<file path="config.mk">
export PLATFORM = ihp-sg13g2
export DESIGN_NAME = lc3x_muldiv_unit
export DESIGN_NICKNAME = d
export VERILOG_FILES = /design/src/rtl/lc3b_types.sv /design/src/rtl/lc3x_muldiv_unit.sv
export SDC_FILE = /design/constraint.sdc
export NUM_CORES = 1
export LEC_CHECK = 0
export BUFFER_PORTS_ARGS = -buffer_cell sg13g2_buf_2
export CAP_MARGIN = 40
export CORE_ASPECT_RATIO = 2
export CORE_MARGIN = 20
export CORE_UTILIZATION = 62
export CTS_CLUSTER_SIZE = 4
export DETAILED_ROUTE_END_ITERATION = 10
export MAX_ROUTING_LAYER = Metal4
export PLACE_DENSITY = 0.83
export SKIP_CTS_REPAIR_TIMING = 1
export SYNTH_ARGS = -nofsm -noshare
export SYNTH_HDL_FRONTEND = slang
export SYNTH_SLANG_ARGS = --single-unit
</file>
<file path="constraint.sdc">
create_clock -name clk -period 2.55 [get_ports clk]
set_input_delay 0.51 -clock clk [delete_from_list [all_inputs] [get_ports clk]]
set_output_delay 0.51 -clock clk [all_outputs]
set_load 0.05 [all_outputs]
</file>
<file path="src/rtl/lc3b_types.sv">
// Shared LC-3b types: machine word and multiply/divide unit states.
package lc3b_types;

    typedef logic [15:0] lc3b_word;

    typedef enum logic [1:0] {
        IDLE,
        CALC,
        DONE
    } lc3x_muldiv_state_t;

endpackage

</file>
<file path="src/rtl/lc3x_muldiv_unit.sv">
// Iterative multiply (shift-add) and signed divide (restoring) unit.
// Holds the pipeline via stall while an operation is in flight.
module lc3x_muldiv_unit
    import lc3b_types::*;
#(
    parameter int WIDTH = 16,
    parameter int ITER  = WIDTH
) (
    input  logic             clk,
    input  logic             reset_n,
    input  logic             start,
    input  logic             op,
    input  logic [WIDTH-1:0] a,
    input  logic [WIDTH-1:0] b,
    output logic [WIDTH-1:0] result,
    output logic             done,
    output logic             div_zero,
    output logic             stall
);

    localparam int CW = $clog2(ITER + 1);

    lc3x_muldiv_state_t state, state_nxt;

    logic [CW-1:0]    cnt;
    logic             op_q;
    logic             neg_q;
    logic [WIDTH-1:0] work_a;
    logic [WIDTH-1:0] work_b;
    logic [WIDTH-1:0] acc;

    logic             accept;
    logic             div0;
    logic             last_iter;
    logic [WIDTH-1:0] mag_a;
    logic [WIDTH-1:0] mag_b;
    logic [WIDTH:0]   shifted;
    logic [WIDTH:0]   trial;
    logic [WIDTH-1:0] work_a_nxt;
    logic [WIDTH-1:0] work_b_nxt;
    logic [WIDTH-1:0] acc_nxt;
    logic [WIDTH-1:0] fin_res;

    assign accept    = (state == IDLE) && start;
    assign div0      = op && (b == '0);
    assign last_iter = (state == CALC) && (cnt == CW'(ITER - 1));
    assign done      = (state == DONE);

    always_ff @(posedge clk or negedge reset_n) begin
        if (!reset_n) begin
            state <= IDLE;
        end else begin
            state <= state_nxt;
        end
    end

    always_comb begin
        state_nxt = state;
        stall     = 1'b0;
        unique case (state)
            IDLE: begin
                stall = start;
                if (start) begin
                    state_nxt = div0 ? DONE : CALC;
                end
            end
            CALC: begin
                stall = 1'b1;
                if (last_iter) begin
                    state_nxt = DONE;
                end
            end
            DONE: begin
                state_nxt = IDLE;
            end
            default: begin
                state_nxt = IDLE;
            end
        endcase
    end

    always_comb begin
        mag_a      = a[WIDTH-1] ? -a : a;
        mag_b      = b[WIDTH-1] ? -b : b;
        shifted    = {acc, work_a[WIDTH-1]};
        trial      = shifted - {1'b0, work_b};
        work_a_nxt = work_a;
        work_b_nxt = work_b;
        acc_nxt    = acc;
        fin_res    = '0;
        if (op_q) begin
            // Borrow out of the trial subtraction means the divisor did not fit.
            if (!trial[WIDTH]) begin
                acc_nxt    = trial[WIDTH-1:0];
                work_a_nxt = {work_a[WIDTH-2:0], 1'b1};
            end else begin
                acc_nxt    = shifted[WIDTH-1:0];
                work_a_nxt = {work_a[WIDTH-2:0], 1'b0};
            end
            fin_res = neg_q ? -work_a_nxt : work_a_nxt;
        end else begin
            acc_nxt    = work_b[0] ? acc + work_a : acc;
            work_a_nxt = work_a << 1;
            work_b_nxt = work_b >> 1;
            fin_res    = acc_nxt;
        end
    end

    always_ff @(posedge clk or negedge reset_n) begin
        if (!reset_n) begin
            cnt      <= '0;
            op_q     <= 1'b0;
            neg_q    <= 1'b0;
            work_a   <= '0;
            work_b   <= '0;
            acc      <= '0;
            result   <= '0;
            div_zero <= 1'b0;
        end else if (accept) begin
            cnt      <= '0;
            op_q     <= op;
            neg_q    <= a[WIDTH-1] ^ b[WIDTH-1];
            work_a   <= op ? mag_a : a;
            work_b   <= op ? mag_b : b;
            acc      <= '0;
            div_zero <= div0;
            if (div0) begin
                result <= '1;
            end
        end else if (state == CALC) begin
            cnt    <= cnt + CW'(1);
            work_a <= work_a_nxt;
            work_b <= work_b_nxt;
            acc    <= acc_nxt;
            if (last_iter) begin
                result <= fin_res;
            end
        end
    end

endmodule

</file>
Word level (Yosys, flattened, before mapping)
Index checks and enable logic that the tools add are counted.

storage, ports and cells
  bits in registers = 74
  output and inout bits = 19
  logic and storage cells = 63

cells by class
  add/subtract/negate cells = 6
  bitwise logic cells = 1
  equality and inequality tests = 7
  reduce and logical (&&, ||, !) cells = 10
  mux-type cells = 30

operators with widths
  kind                                           count
  2-to-1 mux 16 bit                              22
  negation 16 bit                                3
  subtractor 17 x 16 -> 17 bit                   1
  adder 16 bit                                   1
  logical NOT 16 bit                             1
  2-to-1 mux 5 bit                               2
  2-to-1 mux 2 bit                               3
  adder 5 x 1 -> 5 bit, second input constant    1
  == test 5 x 4 -> 1 bit, second input constant  1
  != test 2 x 1 -> 1 bit, second input constant  2
  != test 2 bit, second input constant           2
  one-hot mux 2 bit (2 select lines)             1
  AND reduction 2 bit                            2
  nonzero test 2 bit                             2
  logical AND 1 bit                              3
  AND reduction 3 bit                            1
  == test 2 x 1 -> 1 bit, second input constant  1
  == test 2 bit, second input constant           1
  logical NOT 2 bit                              1
  one-hot mux 1 bit (2 select lines)             1
  2-to-1 mux 1 bit                               1
  bitwise XOR 1 bit                              1

Logic depth before layout (Yosys ltp)
Gate-level depths: netlist of the first run.

  word-level depth = 9
  gate-level depth with buffers = 15
  depth with buffers taken out = 11

Least setup slack after synthesis of the first run
Ideal clock, no wire load.

  path type = register to register
  start = register work_a[0]
  end = register result[15]
  slack = 398 ps
  path buffers = 1
  cell stages (with the launch flop) = 13
  arrival = 2014 ps
  required time = 2412 ps
  cell sequence = dfrbpq_1 > buf_8 > a21o_1 > a221oi_1 > nand3b_1 > nand4_1 > a21o_2 > o21ai_1 > a221oi_1 > a221oi_1 > xnor2_1 > mux2_2 > a221oi_1

between the ends
  cells in the longest elaborated chain, start to end = 7
  elaborated cells between the ends (all ways) = 9
  those cells by class = 2 x add/sub; 7 x mux

RTL lines
  element                 RTL line                 source
  start, declared         lc3x_muldiv_unit.sv:28   logic [WIDTH-1:0] work_a;
  start signal, assigned  lc3x_muldiv_unit.sv:123  work_a <= op ? mag_a : a;
  start signal, assigned  lc3x_muldiv_unit.sv:132  work_a <= work_a_nxt;
  2-to-1 mux 16 bit       lc3x_muldiv_unit.sv:91   if (op_q) begin
  negation 16 bit         lc3x_muldiv_unit.sv:100  fin_res = neg_q ? -work_a_nxt : work_a_nxt;
  2-to-1 mux 16 bit       lc3x_muldiv_unit.sv:100
  2-to-1 mux 16 bit *     lc3x_muldiv_unit.sv:91
  2-to-1 mux 16 bit *     lc3x_muldiv_unit.sv:135  if (last_iter) begin
  2-to-1 mux 16 bit *     lc3x_muldiv_unit.sv:130  end else if (state == CALC) begin
  2-to-1 mux 16 bit *     lc3x_muldiv_unit.sv:119  end else if (accept) begin
  end signal, assigned    lc3x_muldiv_unit.sv:136  result <= fin_res;
  end, declared           lc3x_muldiv_unit.sv:15   output logic [WIDTH-1:0] result,

Every way passes the cells marked *; elsewhere a longest branch is shown, timed or not. The select of a mux whose other input is x is not followed.
A chain may end at the register's enable or synchronous reset.

Worst setup path after layout of the first run
  start = register acc[2]
  end = register result[15]

between the ends
  cells in the longest elaborated chain, start to end = 9
  elaborated cells between the ends (all ways) = 11
  those cells by class = 3 x add/sub; 8 x mux

RTL lines
  element                       RTL line                 source
  start, declared               lc3x_muldiv_unit.sv:30   logic [WIDTH-1:0] acc;
  start signal, assigned        lc3x_muldiv_unit.sv:134  acc <= acc_nxt;
  subtractor 17 x 16 -> 17 bit  lc3x_muldiv_unit.sv:86   trial = shifted - {1'b0, work_b};
  2-to-1 mux 1 bit              lc3x_muldiv_unit.sv:93   if (!trial[WIDTH]) begin
  2-to-1 mux 16 bit             lc3x_muldiv_unit.sv:91
  negation 16 bit               lc3x_muldiv_unit.sv:100
  2-to-1 mux 16 bit             lc3x_muldiv_unit.sv:100
  2-to-1 mux 16 bit *           lc3x_muldiv_unit.sv:91
  2-to-1 mux 16 bit *           lc3x_muldiv_unit.sv:135
  2-to-1 mux 16 bit *           lc3x_muldiv_unit.sv:130
  2-to-1 mux 16 bit *           lc3x_muldiv_unit.sv:119

Marked as above.

==> results of run 1 <==
==> critical path: cells and delay by family, from the launching register on <==
kind                   cells  cell delay, ns
AO/OA/AOI/OAI              5            0.97
AND/OR/NAND/NOR            4            0.56
multiplexers               1            0.22
flip-flops                 1            0.21
buffers and inverters      1            0.18
XOR/XNOR                   1            0.17
==> path summary, 6_finish.rpt <==
path                                     endpoint  depth (start not counted)
min reg2reg                 result[2]$_DFFE_PN0P_                          2
max in group asynchronous      cnt[0]$_DFFE_PN0P_                          4
min                         result[2]$_DFFE_PN0P_                          2
max reg2reg                result[15]$_DFFE_PN0P_                         12
max                        result[15]$_DFFE_PN0P_                         12
min in group asynchronous  work_a[15]$_DFFE_PN0P_                          1
==> kinds of logic (layout without fill, tap and decap cells) <==
| kind of cell | after synthesis | after routing | share of synthesized area |
|---|---|---|---|
| buf+inv | 120 | 203 | 0.0900 |
| flops | 74 | 74 | 0.323 |
| compound gates | 233 | 233 | 0.210 |
| xor+xnor | 84 | 84 | 0.109 |
| simple gates | 334 | 334 | 0.260 |
| mux | 5 | 5 | 0.00824 |
==> area by class of cell <==
cell class / instances / area, sq um / area share
Clock buffer: 17 / 749 / 0.0604
Clock inverter: 6 / 32.7 / 0.00263
Inverter: 40 / 221 / 0.0178
Multi-Input combinational cell: 656 / 6600 / 0.532
Sequential cell: 74 / 3630 / 0.292
Timing Repair Buffer: 140 / 1170 / 0.0944
==> report_power, final <==
part / switching (mW) / internal, mW
logic: 2.24 / 1.54
clock network: 0.398 / 0.945
registers: 0.322 / 2.17
==> stage by stage <==
step                setup TNS, ns  setup slack [ns]  utilization  area, sq um
global placement                0            0.0978        0.661        11600
global route             -0.00723          -0.00723        0.708        12400
detailed placement              0            0.0719        0.661        11600
CTS                             0            0.0891        0.706        12400
finish                          0             0.115        0.708        12400
floorplan                       0             0.398            -        11200
==> per-layer routing <==
layer | part of all wire | up-vias | routed length (um) | track usage
Metal5 | 0 | - | 0 | -
Metal4 | 0.12 | 0 | 2930 | 0.0118
Metal3 | 0.36 | 431 | 9050 | 0.138
Metal2 | 0.52 | 2933 | 13000 | 0.328
Metal1 | - | 3138 | - | -
==> state kept, by name, summed over array words and instances (netlist names) <==
name and cells:
state 2, work_a 16, result 16, cnt 5, neg_q 1, acc 16
work_b 16, div_zero 1, op_q 1
==> synth_stat cells, types with 25 or more instances <==
| library cell | n |
|---|---|
| xor2_1 | 33 |
| buf_1 | 57 |
| nor3_1 | 25 |
| inv_1 | 38 |
| nor2_1 | 79 |
| o21ai_1 | 102 |
| dfrbpq_1 | 74 |
| a21oi_1 | 56 |
| xnor2_1 | 51 |
| nand2b_1 | 26 |
| nand2_1 | 83 |
| a22oi_1 | 32 |
==> cells in the final DEF (no fill, tap or decap), drive strengths merged, types with 32 or more instances in the layout <==
cell type,count
a22oi,32
o21ai,102
xnor2,51
buf,157
nand2,83
dfrbpq,74
a21oi,56
xor2,33
inv,46
nor2,81
==> impl_results.md, run 1 <==
* Initial core utilization at 0.641
* Final net count at 965
* Critical Path Start Type: flop
* Synthesized area at 0.0112 sq mm
* Final Setup Violations at 0
* Routed wire per std cell at 26.8 um
* Worst slew margin at 0.830
* Half-perimeter wire length after placement at 20.0 mm
* Outcome: complete, but fails checks
* Period utilization at 0.955
* Clk buf depth at 2
* Max-fanout violation count at 1
* Main area contributors after synthesis: dfrbpq_1, o21ai_1, xnor2_1, nand2_1, nor2_1
* Final Hold Viols at 0
* Crit path capture type: flop
* Fill cells at 854
* Area share of the largest cell type after synthesis at 0.323
* DR vias/cell at 6.97
* # Max-Cap Violations at 0
* Period minus WS final at 2.43 ns
* Mapped Cells at 850
* CTS tree: built
* R2r startpoint: acc[2]$_DFFE_PN0P_
* Fmax achieved at 0.411 GHz
* Die height at 230 um
* Root Driver: buf_8
* Static Leak at 395 nW
* Worst skew pair latency at 0.30 ns
* Tap Count at 0
* Violated checks: fanout limit
* Area growth from synthesis to layout at 10.4%
* Crit-path cells: buf_1 -> nor3_1 -> nor3_1 -> nand3b_1 -> nand4_1 -> a21o_2 -> o21ai_1 -> a221oi_1 -> a221oi_1 -> xnor2_1 -> mux2_2 -> a221oi_1
* Global route overflow at 0
* Post-route ant nets at 0
* R2r setup slk at 0.12 ns
* CP most frequent cell: a221oi_1
* Full die area at 0.0311 sq mm
* Num CTS Buffers at 17
* VDD IR-drop max at 9320 uV
* Data arrival, critical path at 2.59 ns
* Via count at 6502
* Die Wd at 135 um
* I/O pin cnt at 55
* Final Non-Filler Cells at 933
* Crit-path max cell delay at 0.25 ns
* Worst Tran Pin Value at 0.425 ns
* Power Dens Cells at 614 mW/mm^2
* CP Max Fanout at 7
* Power Total at 7.61 mW
* Ys flop type: dfrbpq_1
* Critical Path RT at 2.70 ns
* Post-synthesis cell type count at 34
* Crit-path slowest cell: a221oi_1
* Clk_skew at 0.00785 ns
* Largest net degree at the start of global routing at 17
* Placed insts at 906
* Total track usage at 0.157
* CTS Sinks at 74
* Syn Nets at 886
* Site Rows at 49
* First-pass GRT wire length at 39.2 mm
* Synthesized flop and latch total at 74
* Slew Limit Fails at 0
* Fraction of layout cells with a size suffix above 1 at 0.0943
* Worst setup startpoint: acc[2]$_DFFE_PN0P_
* Area leader, netlist: dfrbpq_1
* Critical path class: flop to flop
* Hold WC Path Type: flop to flop
* CORE AREA at 0.0175 sq mm
* RD Place Congestion at 0.647
* Final wirelength at 25.0 mm
* Worst Hold Launch: result[2]$_DFFE_PN0P_
* Antenna cells at 0
* DRC at 0
* Vias in the first global route at 5941
* Initial antenna violation count at 0
* Syn avg cell area at 13.2 sq um
* Worst-path clk slew at 0.03 ns
* Synth warn at 1
* Initial DRC count at 583
* First drt pass iteration count at 5
* Port Buffers at 54
* WHS at 0.296 ns
* Post-synthesis sequential area ratio at 0.323
* H-tree Lvls at 4
(Power assumes the default switching activity.)
==> run 2: changes to the inputs <==
Settings changed: ABC_AREA set to 1, CORE_UTILIZATION 62 to 61.
==> run 2 against run 1 <==
Against the previous run:
- clock-buffer cell count rose by 9
- critical path type unchanged
- hold slack got worse by 0.0081 ns
- sequential share of layout area fell by 0.10 points
- design area rose by 0.50%
- global-route usage fell by 0.36 points
- non-clock buffer count rose by 53
- sequential cell count did not move
- the run ends with fanout limit, setup timing unresolved
==> impl_results.md, run 2 <==
* Most common cell after layout, fill and taps aside: o21ai_1
* Global route overflow at 0
* Internal power at 5.08 mW
* I/O pin cnt at 55
* Num CTS Buffers at 17
* Area leader, netlist: dfrbpq_1
* Die Wd at 132 um
* Site Rows at 47
* Crit-path max cell delay at 0.20 ns
* Die height at 223 um
* Metal2 WL at 12.2 mm
* # Max-Cap Violations at 0
* Tap Count at 0
* Synthesized flop and latch total at 74
* Initial core utilization at 0.633
* Final Non-Filler Cells at 1013
* Initial antenna violation count at 0
* Worst setup startpoint: acc[1]$_DFFE_PN0P_
* Final Setup Violations at 12
* Port Buffers at 54
* Worst Tran Pin Value at 0.248 ns
* Synthesized area at 0.0103 sq mm
* Crit path capture type: flop
* Total track usage at 0.154
* Crit-path slowest cell: nor3_2
* Clk buf depth at 2
* R2r startpoint: acc[1]$_DFFE_PN0P_
* Pre-CTS setup slack at -0.251 ns
* Switching portion of total power at 0.397
* Ys flop type: dfrbpq_1
* Combinational Power Share at 0.512
* Antenna cells at 0
* Psw at 3.35 mW
* Main area contributors after synthesis: dfrbpq_1, o21ai_1, a21oi_1, nand2_1, inv_1
* Worst slew margin at 0.901
* Area growth from synthesis to layout at 21.5%
* CP Max Fanout at 3
* Initial DRC count at 538
* Metal4 routed WL at 2.96 mm
* First drt pass iteration count at 4
* DRC at 0
* Post-route ant nets at 0
* Violated checks: fanout limit, setup timing
* Critical Path Start Type: flop
* Outcome: complete, but fails checks
* CP most frequent cell: nand2_2
* Fill cells at 707
* Half-perimeter wire length after placement at 18.7 mm
* Portion of total power attributed to the clock network at 0.165
* Post-synthesis sequential area ratio at 0.354
* Area share of the largest cell type after synthesis at 0.354
* Vias in the first global route at 5819
* H-tree Lvls at 4
* Highest-count cells in the layout ignoring fill and taps: o21ai_1, buf_1, inv_1
* Static Leak at 328 nW
* Slew Limit Fails at 0
* Fraction of layout cells with a size suffix above 1 at 0.130
* Via count at 6525
* Syn Nets at 861
* Data arrival, critical path at 3.15 ns
* CORE AREA at 0.0162 sq mm
* Root Driver: buf_8
* Power Dens Cells at 677 mW/mm^2
* Syn avg cell area at 12.4 sq um
* Period minus WS final at 2.97 ns
* Critical Path RT at 2.72 ns
* Clk_skew at 0.0113 ns
* Largest net degree at the start of global routing at 17
* Worst skew pair latency at 0.30 ns
* CTS Sinks at 74
* RD Place Congestion at 0.643
* Power Total at 8.44 mW
* First-pass GRT wire length at 37.2 mm
* Critical path class: flop to flop
* Worst Hold Launch: result[0]$_DFFE_PN0P_
* Top cells by count, synth: o21ai_1, inv_1, nand2_1, a21oi_1, dfrbpq_1
* Placed insts at 961
* R2r setup slk at -0.42 ns
* Hold WC Path Type: flop to flop
* Most common cell in the synthesized netlist: o21ai_1
* Routed wire per std cell at 23.5 um
* Final net count at 1036
* Sequential power share at 0.323
* CTS tree: built
* Post-layout util at 0.769
* Full die area at 0.0294 sq mm
* Top Metal Used: Metal4
* Post-synthesis cell type count at 27
* WL Metal3 at 8.69 mm
* VDD IR-drop max at 8970 uV
* Synth warn at 1
* Setup ws final at -0.425 ns
* Unrepaired setup endpoints after global routing: yes
* Worst-path clk slew at 0.03 ns
* Fmax achieved at 0.336 GHz
* Final Hold Viols at 0
* Final wirelength at 23.8 mm
* Max-fanout violation count at 1
* Mapped Cells at 825
* Period utilization at 1.17
* DR vias/cell at 6.44
==> run 2: changes by cell type in the layout (fill, tap and decap cells not counted), moves of 18 or more <==
cell | before | now
a21oi_1 | 56 | 89
a221oi_1 | 18 | 0
buf_1 | 77 | 133
inv_1 | 44 | 106
nand2_2 | 0 | 19
nand3_1 | 16 | 39
nor2_1 | 79 | 51
o21ai_1 | 102 | 137
xor2_1 | 33 | 13
==> run 2: worst max-delay path, delay by kind of cell (launching register included) <==
family / cells / cell delay [ns]
AO/OA/AOI/OAI: 3 / 0.26
buffers and inverters: 4 / 0.39
flip-flops: 1 / 0.19
AND/OR/NAND/NOR: 22 / 2.02
==> run 2: final cells by class <==
class | count | area [sq um] | share of cell area
clock buffer | 26 | 815 | 0.0654
clock inverter | 6 | 32.7 | 0.00262
inverter | 110 | 624 | 0.0501
multi-input combinational | 604 | 5730 | 0.460
sequential | 74 | 3630 | 0.291
timing repair buffer | 193 | 1630 | 0.131
==> run 2: final timing paths <==
kind	end	cells after the start
setup / recovery	result[13]$_DFFE_PN0P_	29
hold / removal	result[0]$_DFFE_PN0P_	2
setup reg to reg	result[13]$_DFFE_PN0P_	29
min in group asynchronous	acc[9]$_DFFE_PN0P_	2
max in group asynchronous	result[1]$_DFFE_PN0P_	4
hold reg to reg	result[0]$_DFFE_PN0P_	2
==> run 2: power by group through the flow <==
stage | Combinational [mW] | Sequential (mW) | Clock [mW]
after CTS | 3.95 | 2.72 | 1.41
after detailed placement | 3.89 | 2.73 | 0
after global placement | 3.76 | 2.70 | 0
after floorplan | 2.73 | 2.79 | 0
final | 4.32 | 2.72 | 1.39
after global routing | 4.75 | 2.78 | 1.47
==> run 2: logic make-up after synthesis <==
| family | after synthesis | share of synthesized area |
|---|---|---|
| AOI/OAI and AO/OA | 278 | 0.257 |
| and+or+nand+nor | 278 | 0.226 |
| buffers and inverters | 147 | 0.0952 |
| DFF | 74 | 0.354 |
| xor gates and xnor gates | 48 | 0.0679 |
==> run 2: through the flow <==
stage | instance area [sq um] | TNS [ns] | hold slack [ns]
6_report | 12500 | -2.56 | 0.288
5_1_grt | 12500 | -5.77 | 0.304
4_1_cts | 12100 | -1.33 | 0.286
3_5_place_dp | 11300 | -1.50 | 0.278
3_3_place_gp | 11300 | -0.196 | 0.275
2_1_floorplan | 10300 | -0.0650 | 0.265
==> run 2: per-layer routing <==
| layer | GRT usage | vias to the layer above |
|---|---|---|
| Metal5 | - | - |
| Metal4 | 0.0136 | 0 |
| Metal3 | 0.135 | 421 |
| Metal2 | 0.318 | 2940 |
| Metal1 | - | 3164 |
